`config.mk`:
```
export PLATFORM = asap7
export DESIGN_NAME = fetch_prefetch_flat
export DESIGN_NICKNAME = d
export VERILOG_FILES = /design/src/rtl/fetch_prefetch_if.sv /design/src/rtl/fetch_prefetch.sv /design/src/flat_wrapper.sv
export SDC_FILE = /design/constraint.sdc
export NUM_CORES = 1
export LEC_CHECK = 0
export ABC_AREA = 0
export BUFFER_PORTS_ARGS = -buffer_cell BUFx2_ASAP7_75t_R
export CAP_MARGIN = 10
export CELL_PAD_IN_SITES_DETAIL_PLACEMENT = 2
export CELL_PAD_IN_SITES_GLOBAL_PLACEMENT = 2
export CORE_ASPECT_RATIO = 1.1
export CORE_MARGIN = 1.2
export CORE_UTILIZATION = 38
export CORNER = BC
export DETAILED_ROUTE_END_ITERATION = 7
export PLACE_DENSITY = 0.82
export SLEW_MARGIN = 20
export SYNTH_ARGS = -nofsm -noshare
export SYNTH_HDL_FRONTEND = slang
export SYNTH_SLANG_ARGS = --single-unit
```
`constraint.sdc`:
```
# times in ps, capacitances in fF
create_clock -name clock -period 300 [get_ports clock]
set_input_delay 15 -clock clock [delete_from_list [all_inputs] [get_ports clock]]
set_output_delay 15 -clock clock [all_outputs]
set_load 0.5 [all_outputs]
```
`src/rtl/fetch_prefetch_if.sv`:
```
// Memory-controller read channel of the prefetching fetch stage.
// The fetch stage is the master; the memory controller is the slave.
interface fetch_prefetch_if #(
   parameter int ADDR_W = 32,
   parameter int DATA_W = 32
);
   logic              if_mc_en;
   logic [ADDR_W-1:0] if_mc_addr;
   logic [DATA_W-1:0] mc_if_data;
   logic              mc_if_ready;

   modport master (
      output if_mc_en,
      output if_mc_addr,
      input  mc_if_data,
      input  mc_if_ready
   );

   modport slave (
      input  if_mc_en,
      input  if_mc_addr,
      output mc_if_data,
      output mc_if_ready
   );
endinterface

```
`src/rtl/fetch_prefetch.sv`:
```
// Prefetching instruction fetch: one outstanding read at a time, a DEPTH-entry
// FIFO of {instruction, next PC}, and redirect with squash of an in-flight read.
module fetch_prefetch #(
   parameter int                ADDR_W     = 32,
   parameter int                DATA_W     = 32,
   parameter int                DEPTH      = 4,
   parameter int                PC_INC     = 4,
   parameter logic [ADDR_W-1:0] RESET_PC   = '0,
   parameter logic [ADDR_W-1:0] EXC_VECTOR = 'h80
) (
   input  logic              clock,
   input  logic              reset,
   input  logic              ex_if_stall,
   input  logic              id_if_selpcsource,
   input  logic [1:0]        id_if_selpctype,
   input  logic [ADDR_W-1:0] id_if_pcimd2ext,
   input  logic [ADDR_W-1:0] id_if_rega,
   input  logic [ADDR_W-1:0] id_if_pcindex,
   output logic              if_id_valid,
   output logic [DATA_W-1:0] if_id_instruc,
   output logic [ADDR_W-1:0] if_id_nextpc,
   fetch_prefetch_if.master  mem
);

   localparam int                PTR_W   = (DEPTH > 1) ? $clog2(DEPTH) : 1;
   localparam logic [PTR_W:0]    DEPTH_C = (PTR_W + 1)'(DEPTH);
   localparam logic [ADDR_W-1:0] PC_STEP = ADDR_W'(PC_INC);

   typedef enum logic {
      ST_RUN,
      ST_SQUASH
   } state_t;

   state_t            r_state;
   state_t            w_state_next;
   logic [ADDR_W-1:0] r_pc;
   logic [ADDR_W-1:0] w_pc_next;
   logic              r_req;
   logic              w_req_next;
   logic [ADDR_W-1:0] r_addr;
   logic [ADDR_W-1:0] w_addr_next;

   logic [DATA_W-1:0] r_fifo_data [DEPTH];
   logic [ADDR_W-1:0] r_fifo_npc  [DEPTH];
   logic [PTR_W-1:0]  r_wptr;
   logic [PTR_W-1:0]  r_rptr;
   logic [PTR_W:0]    r_count;

   logic              w_valid;
   logic              w_push;
   logic              w_pop;
   logic              w_flush;
   logic              w_done;
   logic [ADDR_W-1:0] w_seq_pc;
   logic [ADDR_W-1:0] w_target;

   assign w_done   = r_req & mem.mc_if_ready;
   assign w_seq_pc = r_addr + PC_STEP;
   assign w_valid  = (r_count != '0);
   assign w_pop    = w_valid & ~ex_if_stall;

   always_comb begin
      w_target = EXC_VECTOR;
      case (id_if_selpctype)
         2'b00:   w_target = id_if_pcimd2ext;
         2'b01:   w_target = id_if_rega;
         2'b10:   w_target = id_if_pcindex;
         default: w_target = EXC_VECTOR;
      endcase
   end

   always_comb begin
      w_state_next = r_state;
      w_pc_next    = r_pc;
      w_req_next   = r_req;
      w_addr_next  = r_addr;
      w_push       = 1'b0;
      w_flush      = 1'b0;
      case (r_state)
         ST_RUN: begin
            if (id_if_selpcsource) begin
               w_flush   = 1'b1;
               w_pc_next = w_target;
               if (r_req && !mem.mc_if_ready) begin
                  // Address must stay stable until the controller answers.
                  w_state_next = ST_SQUASH;
               end else begin
                  w_req_next  = 1'b1;
                  w_addr_next = w_target;
               end
            end else if (w_done) begin
               w_push     = 1'b1;
               w_pc_next  = w_seq_pc;
               w_req_next = 1'b0;
            end else if (!r_req && (r_count < DEPTH_C)) begin
               w_req_next  = 1'b1;
               w_addr_next = r_pc;
            end
         end
         ST_SQUASH: begin
            if (id_if_selpcsource) begin
               w_flush   = 1'b1;
               w_pc_next = w_target;
            end
            if (mem.mc_if_ready) begin
               w_state_next = ST_RUN;
               w_req_next   = 1'b1;
               w_addr_next  = id_if_selpcsource ? w_target : r_pc;
            end
         end
         default: begin
            w_state_next = ST_RUN;
         end
      endcase
   end

   always_ff @(posedge clock) begin
      if (reset) begin
         r_state <= ST_RUN;
         r_pc    <= RESET_PC;
         r_req   <= 1'b0;
         r_addr  <= '0;
      end else begin
         r_state <= w_state_next;
         r_pc    <= w_pc_next;
         r_req   <= w_req_next;
         r_addr  <= w_addr_next;
      end
   end

   always_ff @(posedge clock) begin
      if (w_push) begin
         r_fifo_data[r_wptr] <= mem.mc_if_data;
         r_fifo_npc[r_wptr]  <= w_seq_pc;
      end
   end

   always_ff @(posedge clock) begin
      if (reset || w_flush) begin
         r_wptr  <= '0;
         r_rptr  <= '0;
         r_count <= '0;
      end else begin
         if (w_push) begin
            r_wptr <= r_wptr + 1'b1;
         end
         if (w_pop) begin
            r_rptr <= r_rptr + 1'b1;
         end
         case ({w_push, w_pop})
            2'b10:   r_count <= r_count + 1'b1;
            2'b01:   r_count <= r_count - 1'b1;
            default: r_count <= r_count;
         endcase
      end
   end

   assign if_id_valid   = w_valid;
   assign if_id_instruc = w_valid ? r_fifo_data[r_rptr] : '0;
   assign if_id_nextpc  = w_valid ? r_fifo_npc[r_rptr] : '0;
   assign mem.if_mc_en   = r_req;
   assign mem.if_mc_addr = r_addr;

endmodule

```
`src/flat_wrapper.sv`:
```
// flat-port wrapper written by rule: the top's interface ports become plain ports
module fetch_prefetch_flat 
#(
   parameter int                ADDR_W     = 32,
   parameter int                DATA_W     = 32,
   parameter int                DEPTH      = 4,
   parameter int                PC_INC     = 4,
   parameter logic [ADDR_W-1:0] RESET_PC   = '0,
   parameter logic [ADDR_W-1:0] EXC_VECTOR = 'h80
)
  (clock, reset, ex_if_stall, id_if_selpcsource, id_if_selpctype, id_if_pcimd2ext, id_if_rega, id_if_pcindex, if_id_valid, if_id_instruc, if_id_nextpc, mem_if_mc_en, mem_if_mc_addr, mem_mc_if_data, mem_mc_if_ready);
  fetch_prefetch_if #(.ADDR_W(ADDR_W), .DATA_W(DATA_W)) mem_i ();
  input  logic clock;
  input  logic reset;
  input  logic ex_if_stall;
  input  logic id_if_selpcsource;
  input  logic [1:0] id_if_selpctype;
  input  logic [ADDR_W-1:0] id_if_pcimd2ext;
  input  logic [ADDR_W-1:0] id_if_rega;
  input  logic [ADDR_W-1:0] id_if_pcindex;
  output logic if_id_valid;
  output logic [DATA_W-1:0] if_id_instruc;
  output logic [ADDR_W-1:0] if_id_nextpc;
  output wire logic [$bits(mem_i.if_mc_en)-1:0] mem_if_mc_en;
  output wire logic [$bits(mem_i.if_mc_addr)-1:0] mem_if_mc_addr;
  input wire logic [$bits(mem_i.mc_if_data)-1:0] mem_mc_if_data;
  input wire logic [$bits(mem_i.mc_if_ready)-1:0] mem_mc_if_ready;
  assign mem_if_mc_en = mem_i.if_mc_en;
  assign mem_if_mc_addr = mem_i.if_mc_addr;
  assign mem_i.mc_if_data = mem_mc_if_data;
  assign mem_i.mc_if_ready = mem_mc_if_ready;
  fetch_prefetch #(.ADDR_W(ADDR_W), .DATA_W(DATA_W), .DEPTH(DEPTH), .PC_INC(PC_INC), .RESET_PC(RESET_PC), .EXC_VECTOR(EXC_VECTOR)) u_core (.clock(clock), .reset(reset), .ex_if_stall(ex_if_stall), .id_if_selpcsource(id_if_selpcsource), .id_if_selpctype(id_if_selpctype), .id_if_pcimd2ext(id_if_pcimd2ext), .id_if_rega(id_if_rega), .id_if_pcindex(id_if_pcindex), .if_id_valid(if_id_valid), .if_id_instruc(if_id_instruc), .if_id_nextpc(if_id_nextpc), .mem(mem_i));
endmodule
```
==> impl_metrics.ini, run 1 <==
[sta]
fin_setup_tns_ps = 0
max_freq_mhz = 3450
relSlewSlack_pct = 58.8
fin_skew_ps = 7.88
hold_viol_final = 0
setup_violations = 0
drv_slew = 0
post-route-min-period_ps = 290
rsz0062_at_grt = no
worst_pin_slew_ps = 132
finalCritPeriodShare_pct = 96.5

[critical_path]
worstRegToRegCells = 6
cp.arrival_ps = 275
endpoint_kind = primary output
required_ps = 285
worstReg2RegStart = u_core.r_state
critPathKind = reg -> out
crit_start = u_core.r_count[2]
cp-start-kind = flip-flop
path_max_fanout = 23

[cells_and_area]
stdcell_count = 2583
diodes = 0
area_growth_pct = 16.2
nets = 2512
regArea_um2 = 96.5
multi_input_area_um2 = 131
n_fill_cell = 4183
final_area_um2 = 288
drive_gt1_share_pct = 45.7

[synthesis]
ys_types = 35
netlist.area_leader.share_pct = 38.9
yosysWarnings = 1
syn-num-nets = 2136
yosys-top-cells-count = DFFHQNx1 (331), AO21x1 (274), INVx1 (199), NAND2x1 (188), AND2x2 (171)
synth-seq-cells = 331
netlist_area_um2 = 248
synth_most_common_cell = DFFHQNx1
ys_seq_area_share_pct = 38.9
synth_ff_type = DFFHQNx1
async_reset_ff_share_pct = 0
netlist_instances = 2001
syn_avg_cell_area_um2 = 0.124
synth_top_cell_by_area = DFFHQNx1
synth_area_leaders = DFFHQNx1 (39%), AO21x1 (9.7%), OA211x2 (7.6%)

[detailed_routing]
first_iter_violations = 454
routedWlPerCell_um = 2.85
first_pass_iters = 4
ant_nets = 0
wl_um = 7370
vias = 19581
drc = 0
viasPerCell = 7.58

[pwr]
p_leak_uw = 0.193
ir_drop_mv = 6.16
power_uw = 4300
powerDensity_nw_per_um2 = 14900

[grt]
overflow = 0
grt_pass1_vias = 19581
grt_max_degree = 77
grt_util_all_layers_pct = 11.0
grt_pass1_wl_um = 11100

[clock_network]
cts_root_buf = BUFx8
clk_pin_slew_ps = 15
clk_latency_ps = 70
cts_sinks = 331
clockBufferDepth = 3
htreeDepth = 1
cts_made_buffers = 18
cts_tree = built
post-cts-setup-buffer-count = 0

[min_path]
hold_path_depth = 5
hold_path.class = in -> reg
hold_start = mem_mc_if_data[2]

[placement]
placed_cell_area_um2 = 264
gp_congestion = 0.601
place_inst = 2319
io_buffer_count = 232
dp_hpwl_um = 4800

[floorplan]
die_h_um = 29.2
num_io_pins = 233
start_util_pct = 38.6
rows = 98
dieArea_um2 = 781
core_um2 = 643
fp.dieW_um = 26.8

[status]
outcome = finished clean

[flow_run]
max_cap_viol_count = 0
layout make-up:
class | count | share of cell area, %
multi-input cells | 1308 | 45.4
clock buffers | 28 | 2.32
repair buffers | 519 | 13.7
clock inverters | 2 | 0.0506
well taps | 196 | 1.98
flip-flops and latches | 331 | 33.5
inverters | 199 | 3.03
sequential cells by signal, indices dropped and copies added, names as in the netlist, named ones only:
signal                 flops
u_core.r_rptr              2
u_core.r_fifo_data       128
u_core.r_fifo_npc        128
u_core.r_pc               32
u_core.r_count             3
u_core.r_wptr              2
u_core.mem.if_mc_en        1
u_core.r_state             1
u_core.mem.if_mc_addr     32
cell usage in the layout, fill, tap and decap left out, types with 11 or more instances in the layout:
master	count
AO31x2	12
NOR2x1	130
AO221x1	16
BUFx3	36
OA211x2	162
OR2x2	11
XNOR2x2	13
DFFHQNx1	330
AND3x1	14
BUFx16f	16
AO22x1	28
AOI21x1	20
AND2x2	171
NAND2x1	188
BUFx6f	17
BUFx2	472
OA21x2	158
OR3x1	24
INVx1	198
OR4x1	21
AO21x1	274
where the power goes:
part	leakage [uW]	switching, uW	internal, uW
Clock	0.00658	593	614
Combinational	0.135	388	583
Sequential	0.0518	166	1950
Total	0.193	1150	3150
critical path, cell delays in order (launching register included):
cell and delay [ps]:
DFFHQNx1 56, AND3x1 34, INVx3 22, BUFx6f 33, OA21x2 21, BUFx2 15
stage by stage:
stage / hold WS [ps] / setup slack, ps / util, %
floorplan: 18.6 / 67.9 / -
global placement: 34.5 / 41.3 / 41.1
detailed placement: 34.7 / 38.3 / 41.1
CTS: 0.0382 / 3.22 / 44.8
global route: 1.47 / 1.45 / 44.8
finish: 2.94 / 10.5 / 44.8
cells by family after synthesis:
kind of cell / count (synthesis) / share of synthesized area [%]
AO/OA/AOI/OAI: 713 / 31.0
AND/OR/NAND/NOR: 578 / 20.6
buffers and inverters: 362 / 8.39
flip-flops: 331 / 38.9
XOR/XNOR: 17 / 1.11
routing by layer:
metal,GRT usage [%],wire [um],up-vias,part of all wire [%]
M1,-,-,7508,-
M2,23.7,2800,11142,38
M3,24.8,3840,815,52
M4,3.22,620,112,8.4
M5,1.19,103,4,1.4
M6,0,0,0,0
M7,0,0,-,0
final timing paths:
path                                                  to  slack (ps)
worst max register to register  u_core.r_fifo_npc[2][25]          34
worst min register to register  u_core.r_fifo_npc[2][22]          36
worst max-delay path                    if_id_nextpc[18]          10
worst min-delay path            u_core.r_fifo_data[1][2]           3
what timing repair did:
item                                   in CTS  in global routing
setup endpoints to repair                   0                 23
resized for setup                           0                  1
endpoints found under the hold margin     194                  1
hold buffers                              233                  1
Power figures use the tool's default switching activity.
==> inputs of run 2 (changes only) <==
--- a/config.mk
+++ b/config.mk
@@ -12,10 +12,10 @@
 export CELL_PAD_IN_SITES_GLOBAL_PLACEMENT = 2
 export CORE_ASPECT_RATIO = 1.1
 export CORE_MARGIN = 1.2
-export CORE_UTILIZATION = 38
+export CORE_UTILIZATION = 35
 export CORNER = BC
 export DETAILED_ROUTE_END_ITERATION = 7
-export PLACE_DENSITY = 0.82
+export PLACE_DENSITY = 0.76
 export SLEW_MARGIN = 20
 export SYNTH_ARGS = -nofsm -noshare
 export SYNTH_HDL_FRONTEND = slang
==> run 2 against run 1 <==
Die area grew 7.8%. Cell area grew 1.6%. Hold slack worse by 1.9 ps. First-iteration DRC count fell by 14%. Critical endpoint is now if_id_nextpc[6].
==> impl_metrics.ini, run 2 (synthesis gave the netlist of run 1 again) <==
[pwr]
power_uw = 4380
p_leak_uw = 0.197
ir_drop_mv = 7.13
comb_power_share_pct = 22.1
swShare_pct = 26.4
powerDensity_nw_per_um2 = 14900
p_clk_share_pct = 29.6
switchingPower_uw = 1160
seqPwrFrac_pct = 48.3
internal-power_uw = 3230

[placement]
io_buffer_count = 232
placed_cell_area_um2 = 267
dp_hpwl_um = 4770
gp_congestion = 0.605

[floorplan]
start_util_pct = 35.6
die_h_um = 30.3
core_um2 = 697
rows = 102
dieArea_um2 = 842
num_io_pins = 233
fp.dieW_um = 27.8

[clock_network]
cts_tree = built
cts_root_buf = BUFx8
clk_pin_slew_ps = 22
cts_made_buffers = 19
htreeDepth = 1
clockBufferDepth = 3
clk_latency_ps = 71
cts_sinks = 331

[detailed_routing]
first_pass_iters = 4
routedWlPerCell_um = 2.70
viasPerCell = 7.28
first_iter_violations = 390
wl_um = 7210
route.m3.wl_um = 3670
vias = 19392
m2Wirelength_um = 2920
dr_wl_m4_um = 492
ant_nets = 0
drc = 0

[sta]
setup_violations = 0
max_freq_mhz = 3600
post-route-min-period_ps = 278
finalCritPeriodShare_pct = 92.7
fin_setup_tns_ps = 0
drv_slew = 0
rsz0062_at_grt = no
worst_pin_slew_ps = 131
hold_viol_final = 0
relSlewSlack_pct = 59.0
fin_skew_ps = 9.94

[grt]
overflow = 0
grt_pass1_vias = 19435
grt_max_degree = 50
grt_util_all_layers_pct = 9.91
grt_pass1_wl_um = 10800

[cells_and_area]
nets = 2532
n_fill_cell = 4494
mostFrequentLayoutCells = BUFx2 (482), DFFHQNx1 (330), AO21x1 (274), INVx1 (198), NAND2x1 (188)
layout_commonest_cell = BUFx2
final_area_um2 = 293
top_regs = u_core.r_fifo_data: 128 flops, u_core.r_fifo_npc: 128 flops
diodes = 0
area_growth_pct = 18.1
drive_gt1_share_pct = 46.1

[critical_path]
crit_slowest_cell = DFFHQNx3
path_max_fanout = 23
cp-start-kind = flip-flop
critPathKind = reg -> out
endpoint_kind = primary output
critPathMaxStageDelay_ps = 74
cp.arrival_ps = 263
crit_chain = BUFx6f, OA211x2, OA21x2, BUFx2
required_ps = 285

[status]
outcome = finished clean

[flow_run]
max_cap_viol_count = 0

[min_path]
hold_path.class = in -> reg
run 2: cell count changes in the layout (fill, tap and decap cells not counted), sizes merged:
cell | before | now
BUF | 547 | 568
CKINVDC | 0 | 1
INV | 201 | 200
run 2: path summary, 6_finish.rpt:
path | from | endpoint | slack (ps) | cells past startpoint
max | flip-flop | if_id_nextpc[6] | 22 | 4
min | id_if_pcimd2ext[17] | u_core.mem.if_mc_addr[17] | 1 | 5
max reg2reg | u_core.r_state | u_core.r_fifo_data[2][20] | 32 | 6
min reg2reg | u_core.r_fifo_npc[2][22] | u_core.r_fifo_npc[2][22] | 36 | 1
run 2: critical path: cells and delay by family (launching register included):
family                 cells  cell delay, ps
AOI/OAI and AO/OA          2              50
buffers and inverters      2              46
DFF                        1              74
run 2: stage by stage:
step	hold WS [ps]	setup slack (ps)	instances	utilization (%)
after global placement	34.7	48.8	2385	38.3
final	1.05	21.9	2664	42.0
after CTS	0.124	4.63	2663	42.0
after global routing	0.0566	9.03	2664	42.0
after floorplan	18.6	67.9	2001	-
after detailed placement	34.7	43.6	2385	38.3
run 2: timing repair:
action,CTS,global route
resized for setup,0,1
hold buffers,246,0
setup endpoints to repair,0,9
hold endpoints to repair,196,0
setup buffers,0,1
run 2: power groups by stage:
stage               combinational [uW]  clock [uW]  sequential [uW]
floorplan                          713           0             2150
global placement                   846           0             2170
detailed placement                 861           0             2170
CTS                                964        1310             2120
global route                      1010        1360             2120
finish                             968        1300             2120
run 2: cell type report:
class / count / area [um2] / area share (%)
clock buffer: 30 / 7.44 / 2.54
clock inverter: 2 / 0.423 / 0.144
inverter: 199 / 8.73 / 2.98
multi-input combinational: 1308 / 131 / 44.7
sequential: 331 / 96.5 / 32.9
tap: 256 / 7.46 / 2.55
timing repair buffer: 538 / 41.6 / 14.2
run 2: routing by layer:
metal,global-route usage [%],share of wire (%),vias to the layer above
M7,0,0,-
M6,0,0,0
M5,1.21,1.6,0
M4,2.33,6.8,99
M3,21.8,51,765
M2,22.3,41,10980
M1,-,-,7548
==> inputs of run 3 (changes only) <==
--- a/config.mk
+++ b/config.mk
@@ -6,7 +6,7 @@
 export NUM_CORES = 1
 export LEC_CHECK = 0
 export ABC_AREA = 0
-export BUFFER_PORTS_ARGS = -buffer_cell BUFx2_ASAP7_75t_R
+export BUFFER_PORTS_ARGS = -buffer_cell BUFx4_ASAP7_75t_R
 export CAP_MARGIN = 10
 export CELL_PAD_IN_SITES_DETAIL_PLACEMENT = 2
 export CELL_PAD_IN_SITES_GLOBAL_PLACEMENT = 2
==> run 3 against run 2 <==
Clock skew is 0.87 ps lower. Critical endpoint is now if_id_nextpc[13]. Via count is 0.54% lower. Sequential power hardly changed. Critical path type unchanged. Final cell count fell by 1.5%. Non-clock buffer count decreased by 41. Clock power up 8%. Core utilization increased by 0.63 points. Highest routed layer is now M7. Register-to-register slack improved by 3 ps. Sequential share of layout area down 0.49 points. Hold slack improved by 2.2 ps. Wire length is essentially flat.
==> impl_metrics.ini, run 3 (synthesis gave the netlist of run 1 again) <==
[floorplan]
start_util_pct = 35.6
die_h_um = 30.3
core_um2 = 697
dieArea_um2 = 842
rows = 102
num_io_pins = 233
fp.dieW_um = 27.8

[grt]
grt_pass1_wl_um = 10900
overflow = 0
grt_max_degree = 71
grt_pass1_vias = 19418
grt_util_all_layers_pct = 9.98

[pwr]
p_clk_share_pct = 31.0
powerDensity_nw_per_um2 = 15200
ir_drop_mv = 5.74
seqPwrFrac_pct = 46.8
swShare_pct = 26.3
switchingPower_uw = 1190
internal-power_uw = 3330
comb_power_share_pct = 22.2
power_uw = 4520
p_leak_uw = 0.203

[flow_run]
max_cap_viol_count = 0

[clock_network]
clk_latency_ps = 72
cts_sinks = 331
clockBufferDepth = 3
htreeDepth = 1
cts_root_buf = BUFx8
cts_made_buffers = 19
cts_tree = built
clk_pin_slew_ps = 17

[sta]
fin_skew_ps = 9.06
relSlewSlack_pct = 49.3
fin_setup_tns_ps = 0
finalCritPeriodShare_pct = 94.8
setup_violations = 0
max_freq_mhz = 3520
hold_viol_final = 0
post-route-min-period_ps = 284
drv_slew = 0
rsz0062_at_grt = no
worst_pin_slew_ps = 162
holdWs_ps = 3.23

[critical_path]
required_ps = 285
crit_slowest_cell = OA211x2
critPathKind = reg -> out
worst-path-buf-inv = 2
cp-start-kind = flip-flop
path_max_fanout = 64
path_delay_family = compound AO/OA/AOI/OAI gates
critPathMaxStageDelay_ps = 55
crit_chain = BUFx3, OA211x2, OA21x2, BUFx4
cp.arrival_ps = 269
r2r_slack_ps = 35
endpoint_kind = primary output

[cells_and_area]
drive_gt1_share_pct = 45.3
nets = 2491
layout_commonest_cell = DFFHQNx1
final_area_um2 = 297
top_regs = u_core.r_fifo_data: 128 flops, u_core.r_fifo_npc: 128 flops
area_growth_pct = 19.9
utilization_pct = 42.7
diodes = 0
mostFrequentLayoutCells = DFFHQNx1 (330), AO21x1 (274), BUFx4 (232), BUFx2 (212), INVx1 (197)

[detailed_routing]
first_iter_violations = 359
routedWlPerCell_um = 2.74
vias = 19288
wl_um = 7200
drc = 0
viasPerCell = 7.35
ant_nets = 0
first_pass_iters = 4

[placement]
io_buffer_count = 232
gp_congestion = 0.606
placed_cell_area_um2 = 273
dp_hpwl_um = 4730

[status]
outcome = finished clean

[min_path]
hold_path.class = in -> reg
run 3: cell count changes in the layout (fill, tap and decap cells not counted), sizes merged:
cell     previous run  this run
INV               200       207
BUF               568       523
CKINVDC             1         0
run 3: worst min-delay path, stage by stage:
cell and delay (ps):
BUFx4 16, AO21x1 15, AOI21x1 10, OA211x2 17
AOI221x1 10
run 3: final cells by class:
| type | instances | area, um2 |
|---|---|---|
| fillers | 4413 | 400 |
| inverters | 199 | 8.76 |
| well taps | 256 | 7.46 |
| clock buffers | 26 | 7.79 |
| repair buffers | 497 | 45.2 |
| clock inverters | 8 | 0.758 |
| multi-input cells | 1308 | 131 |
| flip-flops and latches | 331 | 96.5 |
run 3: routing by layer:
layer | track usage [%] | vias to the layer above | wire, um
M1 | - | 7469 | -
M2 | 22.5 | 10915 | 2920
M3 | 21.5 | 781 | 3600
M4 | 2.72 | 119 | 558
M5 | 1.35 | 2 | 122
M6 | 0 | 2 | 0
M7 | 0 | - | 1
run 3: worst paths after layout:
kind / from / endpoint / cells after the start
max: flip-flop / if_id_nextpc[13] / 4
max reg2reg: u_core.mem.if_mc_addr[3] / u_core.r_fifo_npc[2][31] / 5
min: id_if_pcimd2ext[18] / u_core.r_pc[18] / 5
min reg2reg: u_core.r_fifo_npc[3][22] / u_core.r_fifo_npc[3][22] / 1
run 3: timing repair:
| item | 4_1_cts | 5_1_grt |
|---|---|---|
| setup buffers | 0 | 5 |
| hold endpoints to repair | 185 | 1 |
| endpoints found under the setup margin | 1 | 21 |
| resized for setup | 1 | 2 |
| hold buffers | 211 | 1 |
| pin swaps | 0 | 0 |
run 3: stage by stage:
step                worst slack (ps)  cells
floorplan                       67.9   2001
global placement                43.2   2374
detailed placement              40.1   2374
CTS                             5.45   2619
global route                  0.0145   2625
finish                          15.7   2625
run 3: power by group through the flow:
stage | Clock, uW | Combinational (uW) | Sequential [uW]
detailed placement | 0 | 903 | 2170
global placement | 0 | 889 | 2170
finish | 1400 | 1000 | 2120
global route | 1470 | 1050 | 2120
CTS | 1420 | 999 | 2120
floorplan | 0 | 713 | 2150
